$ cat src/rtl/dma_pkg.sv
// Shared types and constants for the sprite OAM DMA engine.
// Optional feature macro (used by oam_dma): OAM_DMA_ALIGN_EN.
package dma_pkg;

  typedef enum logic [2:0] {
    IDLE  = 3'd0,
    HALT  = 3'd1,
    ALIGN = 3'd2,
    READ  = 3'd3,
    WRITE = 3'd4
  } dma_state_t;

  // Number of READ/WRITE pairs in one transfer (one full 256-byte page)
  localparam int DMA_PAIRS = 256;

  // Default CPU write address that starts a transfer
  localparam logic [15:0] DEF_TRIGGER_ADDR = 16'h4014;

  // Default destination of every DMA write (PPU OAM data port)
  localparam logic [15:0] DEF_OAM_PORT = 16'h2004;

endpackage

$ cat src/rtl/oam_dma.sv
// Sprite DMA engine: snoops CPU writes to the trigger address, stalls the
// core, then copies page {V,$00..$FF} to the PPU OAM port one byte at a time.
// Optional feature macro: OAM_DMA_ALIGN_EN inserts one dummy alignment cycle
// when the transfer would otherwise start on an odd clock (2A03 513/514 timing).
module oam_dma
  import dma_pkg::*;
#(
  parameter logic [15:0] TRIGGER_ADDR = DEF_TRIGGER_ADDR,
  parameter logic [15:0] OAM_PORT     = DEF_OAM_PORT
) (
  input  logic        I_clock,
  input  logic        I_reset,
  input  logic [15:0] I_cpu_addr,
  input  logic [7:0]  I_cpu_wr_data,
  input  logic        I_cpu_rdwr,
  input  logic [7:0]  I_rd_data,
  output logic        O_cpu_ready,
  output logic [15:0] O_addr,
  output logic [7:0]  O_wr_data,
  output logic        O_rdwr,
  output logic        O_busy
);

`ifdef OAM_DMA_ALIGN_EN
  localparam bit ALIGN_EN = 1'b1;
`else
  localparam bit ALIGN_EN = 1'b0;
`endif

  localparam logic [7:0] LAST_IDX = 8'(DMA_PAIRS - 1);

  dma_state_t  state_q;
  dma_state_t  state_d;
  logic [7:0]  page_q;
  logic [7:0]  idx_q;
  logic [7:0]  latch_q;
  logic        parity_q;
  logic        trigger_hit;
  logic        need_align;

  assign trigger_hit = (I_cpu_addr == TRIGGER_ADDR) && !I_cpu_rdwr;
  assign need_align  = ALIGN_EN && parity_q;

  // State register plus the free-running clock parity flop
  always_ff @(posedge I_clock or negedge I_reset) begin
    if (!I_reset) begin
      state_q  <= IDLE;
      parity_q <= 1'b0;
    end else begin
      state_q  <= state_d;
      parity_q <= ~parity_q;
    end
  end

  // Page/index/data registers: capture page on trigger, byte on READ, advance on WRITE
  always_ff @(posedge I_clock or negedge I_reset) begin
    if (!I_reset) begin
      page_q  <= 8'h00;
      idx_q   <= 8'h00;
      latch_q <= 8'h00;
    end else begin
      case (state_q)
        IDLE: begin
          if (trigger_hit) begin
            page_q <= I_cpu_wr_data;
            idx_q  <= 8'h00;
          end
        end
        READ:    latch_q <= I_rd_data;
        WRITE:   idx_q   <= idx_q + 8'd1;
        default: ;
      endcase
    end
  end

  // Next-state logic; HALT waits for the core to reach a read cycle before taking the bus
  always_comb begin
    state_d = state_q;
    case (state_q)
      IDLE:    if (trigger_hit) state_d = HALT;
      HALT:    if (I_cpu_rdwr) state_d = need_align ? ALIGN : READ;
      ALIGN:   state_d = READ;
      READ:    state_d = WRITE;
      WRITE:   state_d = (idx_q == LAST_IDX) ? IDLE : READ;
      default: state_d = IDLE;
    endcase
  end

  assign O_cpu_ready = (state_q == IDLE);
  assign O_busy      = (state_q == ALIGN) || (state_q == READ) || (state_q == WRITE);

  // Bus mux: DMA drives the bus only while it owns it, otherwise pure CPU passthrough
  always_comb begin
    O_addr    = I_cpu_addr;
    O_wr_data = I_cpu_wr_data;
    O_rdwr    = I_cpu_rdwr;
    if (O_busy) begin
      O_wr_data = latch_q;
      if (state_q == WRITE) begin
        O_addr = OAM_PORT;
        O_rdwr = 1'b0;
      end else begin
        O_addr = {page_q, idx_q};
        O_rdwr = 1'b1;
      end
    end
  end

endmodule

$ cat config.mk
export PLATFORM = asap7
export DESIGN_NAME = oam_dma
export DESIGN_NICKNAME = d
export VERILOG_FILES = /design/src/rtl/dma_pkg.sv /design/src/rtl/oam_dma.sv
export SDC_FILE = /design/constraint.sdc
export NUM_CORES = 1
export LEC_CHECK = 0
export BUFFER_PORTS_ARGS = -buffer_cell BUFx4_ASAP7_75t_R
export CAP_MARGIN = 20
export CORE_ASPECT_RATIO = 0.6
export CORE_MARGIN = 3
export CORE_UTILIZATION = 52
export CORNER = BC
export CTS_CLUSTER_DIAMETER = 50
export DETAILED_ROUTE_END_ITERATION = 8
export GPL_TIMING_DRIVEN = 0
export PLACE_DENSITY = 0.88
export SLEW_MARGIN = 20
export SYNTH_ARGS = -nofsm -noshare
export SYNTH_HDL_FRONTEND = slang
export SYNTH_SLANG_ARGS = --single-unit
$ cat constraint.sdc
# times in ps, capacitances in fF
create_clock -name I_clock -period 222 [get_ports I_clock]
set_input_delay 22.2 -clock I_clock [delete_from_list [all_inputs] [get_ports I_clock]]
set_output_delay 22.2 -clock I_clock [all_outputs]
set_load 1 [all_outputs]
==> run_results.csv, run 1 <==
group,metric,value,unit
cells_and_area,final_core_util,0.844,
timing,fmax,4450,MHz
synth,synthAdderAreaFrac,0,
clocking,cts-root-buf,"BUFx2",
outcome,outcome,"finished, violations left",
synth,synth_cell_types,28,
pwr,ir_worst_vdd,11900,µV
die,die-area,168,µm²
synth,ys.warnings.count,1,
routing,wl,779,µm
synth,ys_seq_elements,27,
critical_path,crit_path_frequent_cell,"NOR2x2",
critical_path,r2r-start,"state_q[1]$_DFFE_PN0P_",
die,rows,18,
timing,fin_tns_setup,-11.3,ps
critical_path,critPathTopFamily,"flip-flops",
pwr,p_per_area,33800,nW/µm²
pwr,leakage,20.8,nW
synth,synth-compound-area-share,0.260,
timing,finalHoldViolations,0,
synth,netlist_instances,186,
cells_and_area,area_growth,47.5,%
die,coreArea,42.8,µm²
die,die_w,14.9,µm
timing,rsz0062_at_grt,"yes",
routing,drc,0,
grt,grt_pass1_wl,1110,µm
critical_path,r2r_cells,9,
clocking,cts_buffers,3,
cells_and_area,finish.net_count,337,
critical_path,crit_type,"reg -> out",
die,start_util,0.572,
critical_path,path_depth,7,
cells_and_area,mostFrequentLayoutCells,"BUFx4, DFFASRHQNx1, TIEHIx1",
critical_path,startpoint_type,"flip-flop",
critical_path,critPathBufInv,2,
grt,grt_usage,0.0527,
routing,viasPerCell,6.84,
routing,wl_per_cell,2.31,µm
synth,synth_xor_area_frac,0.00655,
timing,fin_skew,3.38,ps
clocking,cts_tree,"built",
critical_path,rrSetupSlack,5,ps
cells_and_area,nFillCells,204,
cells_and_area,drive_above_1_share,0.449,
critical_path,cp_max_fo,5,
clocking,cts.sinks,27,
grt,grt_max_degree,22,
timing,maxSlewViolCount,0,
critical_path,crit_end,"O_wr_data[3]",
grt,grt_pass1_vias,2005,
synth,synth_comb_area_leader,"compound AO/OA/AOI/OAI gates",
grt,grt_overflow,0,
clocking,insertion_delay,38,ps
routing,wl_m3,300,µm
flow_run,maxCapViolCount,0,
die,io-pin-count,62,
synth,syn_area_per_cell,0.132,µm²
min_path,hp-class,"in -> reg",
timing,finalSetupViolations,7,
routing,drt-m2-wl,273,µm
critical_path,cp_slowest_cell,"DFFASRHQNx1",
timing,relSlewSlack,0.849,
routing,routed-via-count,2304,
clocking,htreeDepth,1,
place,dpl.hpwl,605,µm
synth,yosysSeqAreaShare,0.418,
routing,dr.max_layer_used,"M5",
cells_and_area,final_common_cell,"BUFx4",
clocking,cts_buffer_depth,2,
critical_path,endpoint_kind,"output port",
timing,setup_ws,-2.66,ps
timing,period_needed,225,ps
cells_and_area,diodes,0,
clocking,clk_pin_slew,31,ps
routing,drt_iter0_drc,36,
critical_path,r2r-end,"page_q[7]$_DFFE_PN0P_",
routing,dr.pass1.iters,4,
outcome,violations,"setup timing",
timing,period_share,1.01,
routing,wl_m4,142,µm
critical_path,crit_arrival,202,ps
place,gp_congestion,0.575,
timing,tightest_slew,48.5,ps
critical_path,startpoint,"state_q[1]$_DFFE_PN0P_",
critical_path,crit_chain,"NAND2x2, NOR2x2, NOR2x2, BUFx6f, NOR2x1, AO21x1, BUFx4f",
place,portBuffers,61,
critical_path,required,200,ps
synth,synth-simple-area-share,0.220,
routing,drtAntennaViolNets,0,
synth,syn_area,24.5,µm²
die,die_h,11.3,µm
critical_path,worst_path_largest_cell_delay,59,ps
==> worst min path at each step <==
stage	start	endpoint	slack, ps	depth (start not counted)
global placement	I_reset	idx_q[2]$_DFFE_PN0P_	31	1
CTS	I_cpu_wr_data[6]	page_q[6]$_DFFE_PN0P_	1	2
detailed placement	I_reset	idx_q[4]$_DFFE_PN0P_	31	1
floorplan	I_reset	idx_q[0]$_DFFE_PN0P_	5	0
finish	I_cpu_wr_data[5]	page_q[5]$_DFFE_PN0P_	2	2
global route	I_cpu_wr_data[7]	page_q[7]$_DFFE_PN0P_	0.5	2
==> kinds of logic (layout without fill, tap and decap cells) <==
logic type,Yosys count,after routing
AO/OA/AOI/OAI,61,61
other,1,27
XOR/XNOR,1,1
AND/OR/NAND/NOR,59,59
flip-flops,27,27
buffers and inverters,37,126
==> synth_stat cells <==
cell type	number	area, µm²
DFFASRHQNx1	27	10.2
AO21x1	25	2.19
INVx1	24	1.05
NOR2x1	21	1.84
AO32x1	14	1.63
OA21x2	14	1.43
NAND2x1	12	1.05
BUFx2	10	0.729
OR4x1	6	0.612
OR3x1	5	0.437
OR2x2	4	0.350
AND2x2	3	0.262
AND3x1	3	0.262
AO221x1	3	0.437
OA211x2	2	0.233
AND5x1	1	0.117
AO22x1	1	0.131
AOI211x1	1	0.175
BUFx12f	1	0.262
BUFx3	1	0.0875
BUFx6f	1	0.146
OA22x2	1	0.146
OR3x2	1	0.102
OR3x4	1	0.131
OR4x2	1	0.117
OR5x1	1	0.117
TIEHIx1	1	0.0437
XNOR2x2	1	0.160
==> per-stage QoR <==
step	setup WS, ps	hold WS (ps)	cell area [µm²]	instances	total power, mW
6_report	-2.66	2.07	36.1	337	1.22
5_1_grt	-9.06	0.481	36.1	337	1.26
4_1_cts	-6.19	1.01	35.1	329	1.17
3_5_place_dp	0.615	31.0	32.9	309	1.00
3_3_place_gp	-0.0648	31.2	32.9	309	0.996
2_1_floorplan	32.6	5.30	25.6	212	0.708
==> repair_timing <==
action,in CTS,in global routing
cloned,1,0
hold buffers,11,4
setup buffers,4,4
resized for setup,24,17
pin swaps,7,5
endpoints found under the hold margin,35,4
setup endpoints to repair,25,22
==> power breakdown <==
group          internal [mW]  switching [mW]  total, mW
clock                 0.0243          0.0533     0.0775
sequential             0.224          0.0447      0.269
combinational          0.493           0.382      0.875
total                  0.742           0.480       1.22
==> per-layer routing <==
layer	up-vias	track usage
M7	-	0
M6	0	0
M5	0	0.0240
M4	42	0.0362
M3	227	0.0827
M2	1183	0.118
M1	852	-
==> worst register-to-register path, stage by stage, from the launching register on <==
cell	delay, ps
DFFASRHQNx1	58
NAND2x2	13
BUFx3	16
BUFx6f	14
OR2x6	20
OR4x1	25
BUFx6f	18
BUFx12f	17
NAND2x1	8
OA21x2	17
==> sequential cells by signal (all words and copies together) (netlist names) <==
name	flops
state_q	3
page_q	8
idx_q	8
latch_q	8
==> cell type report <==
cell class / count / area (µm²) / area share
Multi-Input combinational cell: 121 / 12.3 / 0.341
Timing Repair Buffer: 85 / 8.53 / 0.236
Buffer: 13 / 1.44 / 0.0400
Sequential cell: 27 / 10.2 / 0.284
Tap cell: 36 / 1.05 / 0.0291
Tie cell: 27 / 1.18 / 0.0327
Inverter: 24 / 1.06 / 0.0295
Clock buffer: 4 / 0.292 / 0.00808
(Power assumes the default switching activity.)
==> inputs of run 2 (changes only) <==
--- a/config.mk
+++ b/config.mk
@@ -5,6 +5,7 @@
 export SDC_FILE = /design/constraint.sdc
 export NUM_CORES = 1
 export LEC_CHECK = 0
+export ABC_AREA = 1
 export BUFFER_PORTS_ARGS = -buffer_cell BUFx4_ASAP7_75t_R
 export CAP_MARGIN = 20
 export CORE_ASPECT_RATIO = 0.6
@@ -14,7 +15,7 @@
 export CTS_CLUSTER_DIAMETER = 50
 export DETAILED_ROUTE_END_ITERATION = 8
 export GPL_TIMING_DRIVEN = 0
-export PLACE_DENSITY = 0.88
+export PLACE_DENSITY = 0.87
 export SLEW_MARGIN = 20
 export SYNTH_ARGS = -nofsm -noshare
 export SYNTH_HDL_FRONTEND = slang
==> constraint.sdc (replaced) <==
# times in ps, capacitances in fF
create_clock -name I_clock -period 225 [get_ports I_clock]
set_input_delay 22.5 -clock I_clock [delete_from_list [all_inputs] [get_ports I_clock]]
set_output_delay 22.5 -clock I_clock [all_outputs]
set_load 1 [all_outputs]
==> run 2 against run 1 <==
Effect of this change: the flow still finishes with violations (setup timing); power down 78%; area after synthesis up 9.7%; sequential share of layout area down 1.9 points; sequential cell count unchanged; clock skew up 0.28 ps; global-route usage up 0.17 points; hold slack better by 1.8 ps; cell count up 8.6%; largest power group is now sequential cells.
==> run_results.csv, run 2 <==
group,metric,value,unit
critical_path,endpoint_kind,"output port",
die,die-area,177,µm²
synth,netlist_instances,208,
routing,drtAntennaViolNets,0,
synth,ys.warnings.count,1,
critical_path,r2r-start,"state_q[0]$_DFFE_PN0P_",
critical_path,crit_arrival,213,ps
cells_and_area,final_core_util,0.818,
pwr,leakage,24.0,nW
synth,synth_cell_types,26,
die,rows,19,
synth,synth_top_area_frac,0.381,
timing,finalSetupViolations,25,
critical_path,cp_max_fo,7,
grt,grt_overflow,0,
die,die_h,11.6,µm
die,io-pin-count,62,
die,die_w,15.3,µm
routing,routed-via-count,2465,
timing,period_needed,235,ps
timing,fmax,4250,MHz
clocking,clk_pin_slew,36,ps
critical_path,startpoint_type,"flip-flop",
timing,tightest_slew,76.9,ps
cells_and_area,fin_area,38.8,µm²
timing,period_share,1.05,
die,coreArea,47.4,µm²
grt,grt_pass1_wl,1220,µm
routing,drt_iter0_drc,54,
critical_path,startpoint,"state_q[2]$_DFFE_PN0P_",
place,placed_area,35.3,µm²
cells_and_area,reg_top3,"idx_q (8), latch_q (8), page_q (8)",
routing,viasPerCell,6.73,
routing,dr.max_layer_used,"M5",
synth,synth_ff_type,"DFFASRHQNx1",
timing,maxSlewViolCount,0,
grt,grt_max_degree,18,
critical_path,required,203,ps
critical_path,crit_type,"reg -> out",
routing,drc,0,
die,start_util,0.567,
cells_and_area,mostFrequentLayoutCells,"BUFx4, INVx1, AO21x1",
cells_and_area,ff_latch_area,10.2,µm²
cells_and_area,area_growth,44.3,%
clocking,cts_tree,"built",
timing,rsz0062_at_grt,"yes",
pwr,ir_worst_vdd,3090,µV
place,portBuffers,61,
synth,syn_area_per_cell,0.129,µm²
timing,hold_slack,3.91,ps
clocking,cts_buffer_depth,2,
cells_and_area,nFillCells,236,
flow_run,maxCapViolCount,0,
clocking,cts.sinks,27,
grt,grt_pass1_vias,2243,
place,dp_slack,20.8,ps
synth,synth.largest_area_cell,"DFFASRHQNx1",
min_path,hp-class,"in -> async",
clocking,cts-root-buf,"BUFx2",
routing,wl_m4,157,µm
timing,finalHoldViolations,0,
synth,synth_area_leaders,"DFFASRHQNx1, OAI21x1, NOR2x1",
clocking,htreeDepth,1,
synth,yosysMostFrequentCell,"INVx1",
synth,ys_seq_elements,27,
synth,async_flop_share,1.00,
synth,syn_area,26.9,µm²
cells_and_area,drive_above_1_share,0.366,
clocking,insertion_delay,40,ps
cells_and_area,final_common_cell,"BUFx4",
routing,wl_m3,341,µm
routing,dr.pass1.iters,4,
cells_and_area,diodes,0,
pwr,p_per_area,7070,nW/µm²
grt,grt_usage,0.0544,
routing,wl,825,µm
routing,drt-m2-wl,268,µm
synth,yosysSeqAreaShare,0.381,
synth,ys_top_cells_by_count,"INVx1, NOR2x1, AO21x1",
timing,setup_ws,-10.2,ps
timing,relSlewSlack,0.760,
routing,wl_per_cell,2.25,µm
cells_and_area,finish.net_count,364,
place,dpl.hpwl,620,µm
timing,fin_skew,3.66,ps
place,gp_congestion,0.560,
outcome,outcome,"finished, violations left",
outcome,violations,"setup timing",
cells_and_area,multiInputGateArea,14.0,µm²
clocking,cts_buffers,3,
==> run 2: cell count changes after synthesis, sizes merged, moves of 4 or more <==
cell   before  now
OAI21       0   26
OA21       14    0
INV        24   35
NOR2       21   31
OR3         7    1
AOI21       0    5
OR4         7    2
OR2         4    0
==> run 2: logic make-up (layout without fill, tap and decap cells) <==
kind of cell    after synthesis  in the layout  synth area share
other cells                   1             27           0.00163
compound gates               74             74             0.293
simple gates                 61             61             0.221
buf+inv                      45            139             0.103
flops                        27             27             0.381
==> run 2: worst max-delay path, stage by stage (launching register included) <==
cell,delay [ps]
DFFASRHQNx1,52
BUFx6f,18
INVx5,7
AND3x4,20
NOR2x2,18
BUFx6f,19
AO32x1,24
BUFx4f,14
==> run 2: repair_timing <==
item,in CTS,in global routing
setup buffers,5,3
endpoints found under the setup margin,25,25
pin swaps,15,4
endpoints found under the hold margin,43,0
cloned,2,1
hold buffers,19,0
resized for setup,36,4
==> run 2: cell type report <==
type | instances | area share
Buffer | 9 | 0.0286
Tap cell | 38 | 0.0286
Clock inverter | 1 | 0.00226
Clock buffer | 3 | 0.00564
Sequential cell | 27 | 0.264
Timing Repair Buffer | 91 | 0.236
Tie cell | 27 | 0.0305
Inverter | 35 | 0.0436
Multi-Input combinational cell | 135 | 0.361
==> run 2: stage by stage <==
| stage | power (mW) | std cells | TNS, ps |
|---|---|---|---|
| final | 0.274 | 366 | -220 |
| after CTS | 0.274 | 363 | -159 |
| after detailed placement | 0.187 | 333 | 0 |
| after global routing | 0.281 | 366 | -322 |
| after floorplan | 0.141 | 234 | 0 |
| after global placement | 0.187 | 333 | 0 |
==> run 2: path summary, 6_finish.rpt <==
check                                               to  slack [ps]  cells past startpoint
worst max register to register    idx_q[1]$_DFFE_PN0P_          39                      6
max in group asynchronous       state_q[0]$_DFFE_PN0P_         177                      4
worst min-delay path            latch_q[6]$_DFFE_PN0P_           4                      3
worst min register to register    idx_q[3]$_DFFE_PN0P_          42                      1
min in group I_clock            latch_q[2]$_DFFE_PN0P_           8                      3
worst max-delay path                         O_addr[5]         -10                      7
==> run 2: power by group <==
group | switching [mW] | internal, mW | leakage (nW)
combinational | 0.0323 | 0.0455 | 20.8
clock | 0.0596 | 0.0217 | 0.196
sequential | 0.000552 | 0.114 | 2.93
total | 0.0924 | 0.182 | 24.0
==> run 2: routing by layer <==
metal,GRT usage,up-vias
M5,0.0247,0
M4,0.0389,40
M7,0,-
M1,-,906
M6,0,0
M3,0.0921,239
M2,0.114,1280
==> inputs of run 3 (changes only) <==
--- a/config.mk
+++ b/config.mk
@@ -6,7 +6,7 @@
 export NUM_CORES = 1
 export LEC_CHECK = 0
 export ABC_AREA = 1
-export BUFFER_PORTS_ARGS = -buffer_cell BUFx4_ASAP7_75t_R
+export ABC_CLOCK_PERIOD_IN_PS = 300
 export CAP_MARGIN = 20
 export CORE_ASPECT_RATIO = 0.6
 export CORE_MARGIN = 3
@@ -14,8 +14,9 @@
 export CORNER = BC
 export CTS_CLUSTER_DIAMETER = 50
 export DETAILED_ROUTE_END_ITERATION = 8
+export DONT_BUFFER_PORTS = 1
 export GPL_TIMING_DRIVEN = 0
-export PLACE_DENSITY = 0.87
+export PLACE_DENSITY = 0.76
 export SLEW_MARGIN = 20
 export SYNTH_ARGS = -nofsm -noshare
 export SYNTH_HDL_FRONTEND = slang
==> constraint.sdc (replaced) <==
# times in ps, capacitances in fF
create_clock -name I_clock -period 300 [get_ports I_clock]
set_input_delay 30 -clock I_clock [delete_from_list [all_inputs] [get_ports I_clock]]
set_output_delay 30 -clock I_clock [all_outputs]
set_load 1 [all_outputs]
==> run 3 against run 2 <==
Effect of this change: the run now ends clean; hold slack worse by 2.4 ps; register-to-register slack better by 66 ps; sequential cell count unchanged; via count down 12%; core utilization down 15 points; clock power down 4.8%; die area unchanged; cell count down 17%; global-route usage down 0.45 points; clock-buffer cell count up 1; final area down 18%; sequential share of layout area up 5.9 points; critical path type unchanged.
==> run_results.csv, run 3 (synthesis results as in run 2) <==
group,metric,value,unit
outcome,outcome,"complete, no violations",
routing,dr.pass1.iters,4,
critical_path,required,270,ps
grt,grt_usage,0.0499,
routing,routed-via-count,2167,
die,start_util,0.567,
grt,grt_max_degree,28,
critical_path,r2r_cells,6,
pwr,ir_worst_vdd,3010,µV
timing,fin_tns_setup,0,ps
die,io-pin-count,62,
die,die_w,15.3,µm
clocking,ctsResizeCount,0,
min_path,worstHoldStart,"I_cpu_wr_data[7]",
critical_path,crit_end,"O_addr[3]",
critical_path,cp_max_fo,10,
timing,maxSlewViolCount,0,
timing,relSlewSlack,0.712,
place,place_inst,272,
place,dpl.hpwl,604,µm
timing,fmax,4100,MHz
critical_path,rrSetupSlack,105,ps
clocking,htreeDepth,1,
timing,fin_skew,4.49,ps
die,rows,19,
routing,drt_iter0_drc,43,
pwr,p_per_area,6090,nW/µm²
critical_path,r2r-start,"state_q[1]$_DFFE_PN0P_",
cells_and_area,diodes,0,
timing,period_needed,244,ps
cells_and_area,finish.net_count,303,
routing,wl_per_cell,2.44,µm
die,die-area,177,µm²
clocking,cts.sinks,27,
critical_path,crit_arrival,214,ps
timing,tightest_slew,92.2,ps
routing,viasPerCell,7.10,
pwr,p_switching,58.0,µW
pwr,sw_frac_of_total,0.301,
die,die_h,11.6,µm
pwr,pwr-share-clk,0.401,
cells_and_area,area_growth,17.9,%
cells_and_area,drive_above_1_share,0.210,
pwr,p_seq_frac,0.447,
place,gp_congestion,0.590,
routing,wl,744,µm
critical_path,endpoint_kind,"output port",
critical_path,r2r-end,"latch_q[6]$_DFFE_PN0P_",
clocking,insertion_delay,39,ps
clocking,cts_buffers,3,
routing,drc,0,
routing,wl_m3,296,µm
grt,grt_pass1_vias,1921,
cells_and_area,final_common_cell,"BUFx2",
cells_and_area,reg_top3,"idx_q (8), latch_q (8), page_q (8)",
die,coreArea,47.4,µm²
cells_and_area,final_cells,305,
cells_and_area,final_core_util,0.669,
timing,setup_ws,56.0,ps
critical_path,startpoint_type,"flip-flop",
clocking,cts-root-buf,"BUFx2",
flow_run,maxCapViolCount,0,
place,placed_area,29.1,µm²
pwr,internal_power,135,µW
cells_and_area,mostFrequentLayoutCells,"BUFx2, INVx1, NOR2x1",
grt,grt_pass1_wl,1110,µm
cells_and_area,fin_area,31.7,µm²
routing,drtAntennaViolNets,0,
timing,finalHoldViolations,0,
clocking,cts_tree,"built",
timing,finalSetupViolations,0,
timing,period_share,0.813,
clocking,cts_buffer_depth,2,
critical_path,crit_type,"reg -> out",
routing,wl_m4,118,µm
grt,grt_overflow,0,
routing,drt-m2-wl,247,µm
clocking,postCtsSetupBuffers,0,
critical_path,startpoint,"state_q[2]$_DFFE_PN0P_",
pwr,p_comb_frac,0.151,
pwr,leakage,17.1,nW
place,portBuffers,0,
place,dp_slack,102,ps
timing,rsz0062_at_grt,"no",
clocking,clk_pin_slew,31,ps
min_path,hp-class,"in -> reg",
run 3: layer usage:
metal | up-vias | track usage | part of all wire
M1 | 784 | - | -
M2 | 1136 | 0.107 | 0.33
M3 | 197 | 0.0825 | 0.40
M4 | 48 | 0.0293 | 0.16
M5 | 2 | 0.0294 | 0.11
M6 | 0 | 0 | 0
M7 | - | 0 | 0
run 3: metrics by stage:
step           hold WS [ps]  total power, mW
6_report               1.54            0.193
2_1_floorplan          13.1            0.106
4_1_cts              0.0881            0.192
3_3_place_gp           14.3            0.108
5_1_grt               0.565            0.200
3_5_place_dp           14.3            0.108
run 3: repair_timing:
action                                 CTS  global route
setup endpoints to repair                0             0
hold buffers                            24             5
endpoints found under the hold margin   43             5
run 3: worst min-delay path by stage:
| stage | to | depth (start not counted) |
|---|---|---|
| 3_5_place_dp | page_q[3]$_DFFE_PN0P_ | 0 |
| 2_1_floorplan | idx_q[0]$_DFFE_PN0P_ | 0 |
| 6_report | page_q[7]$_DFFE_PN0P_ | 3 |
| 5_1_grt | latch_q[0]$_DFFE_PN0P_ | 2 |
| 3_3_place_gp | page_q[3]$_DFFE_PN0P_ | 0 |
| 4_1_cts | page_q[2]$_DFFE_PN0P_ | 3 |
run 3: cell type report:
class                           instances  area, µm²
Buffer                                 10       1.09
Clock buffer                            4      0.452
Fill cell                             270       15.7
Inverter                               35       1.68
Multi-Input combinational cell        135       13.8
Sequential cell                        27       10.2
Tap cell                               38       1.11
Tie cell                               27       1.18
Timing Repair Buffer                   29       2.11
run 3: power groups by stage:
stage / Combinational [mW] / Clock [mW] / Sequential (mW)
finish: 0.0292 / 0.0774 / 0.0863
global route: 0.0314 / 0.0818 / 0.0863
CTS: 0.0283 / 0.0777 / 0.0862
detailed placement: 0.0191 / 0 / 0.0891
global placement: 0.0190 / 0 / 0.0891
floorplan: 0.0167 / 0 / 0.0891
run 3: worst max-delay path, stage by stage, from the launching register on:
cell and delay [ps]:
DFFASRHQNx1 50, BUFx6f 19, INVx4 8, NOR2x1 21
NOR2x2 23, BUFx4f 24, AO32x1 28
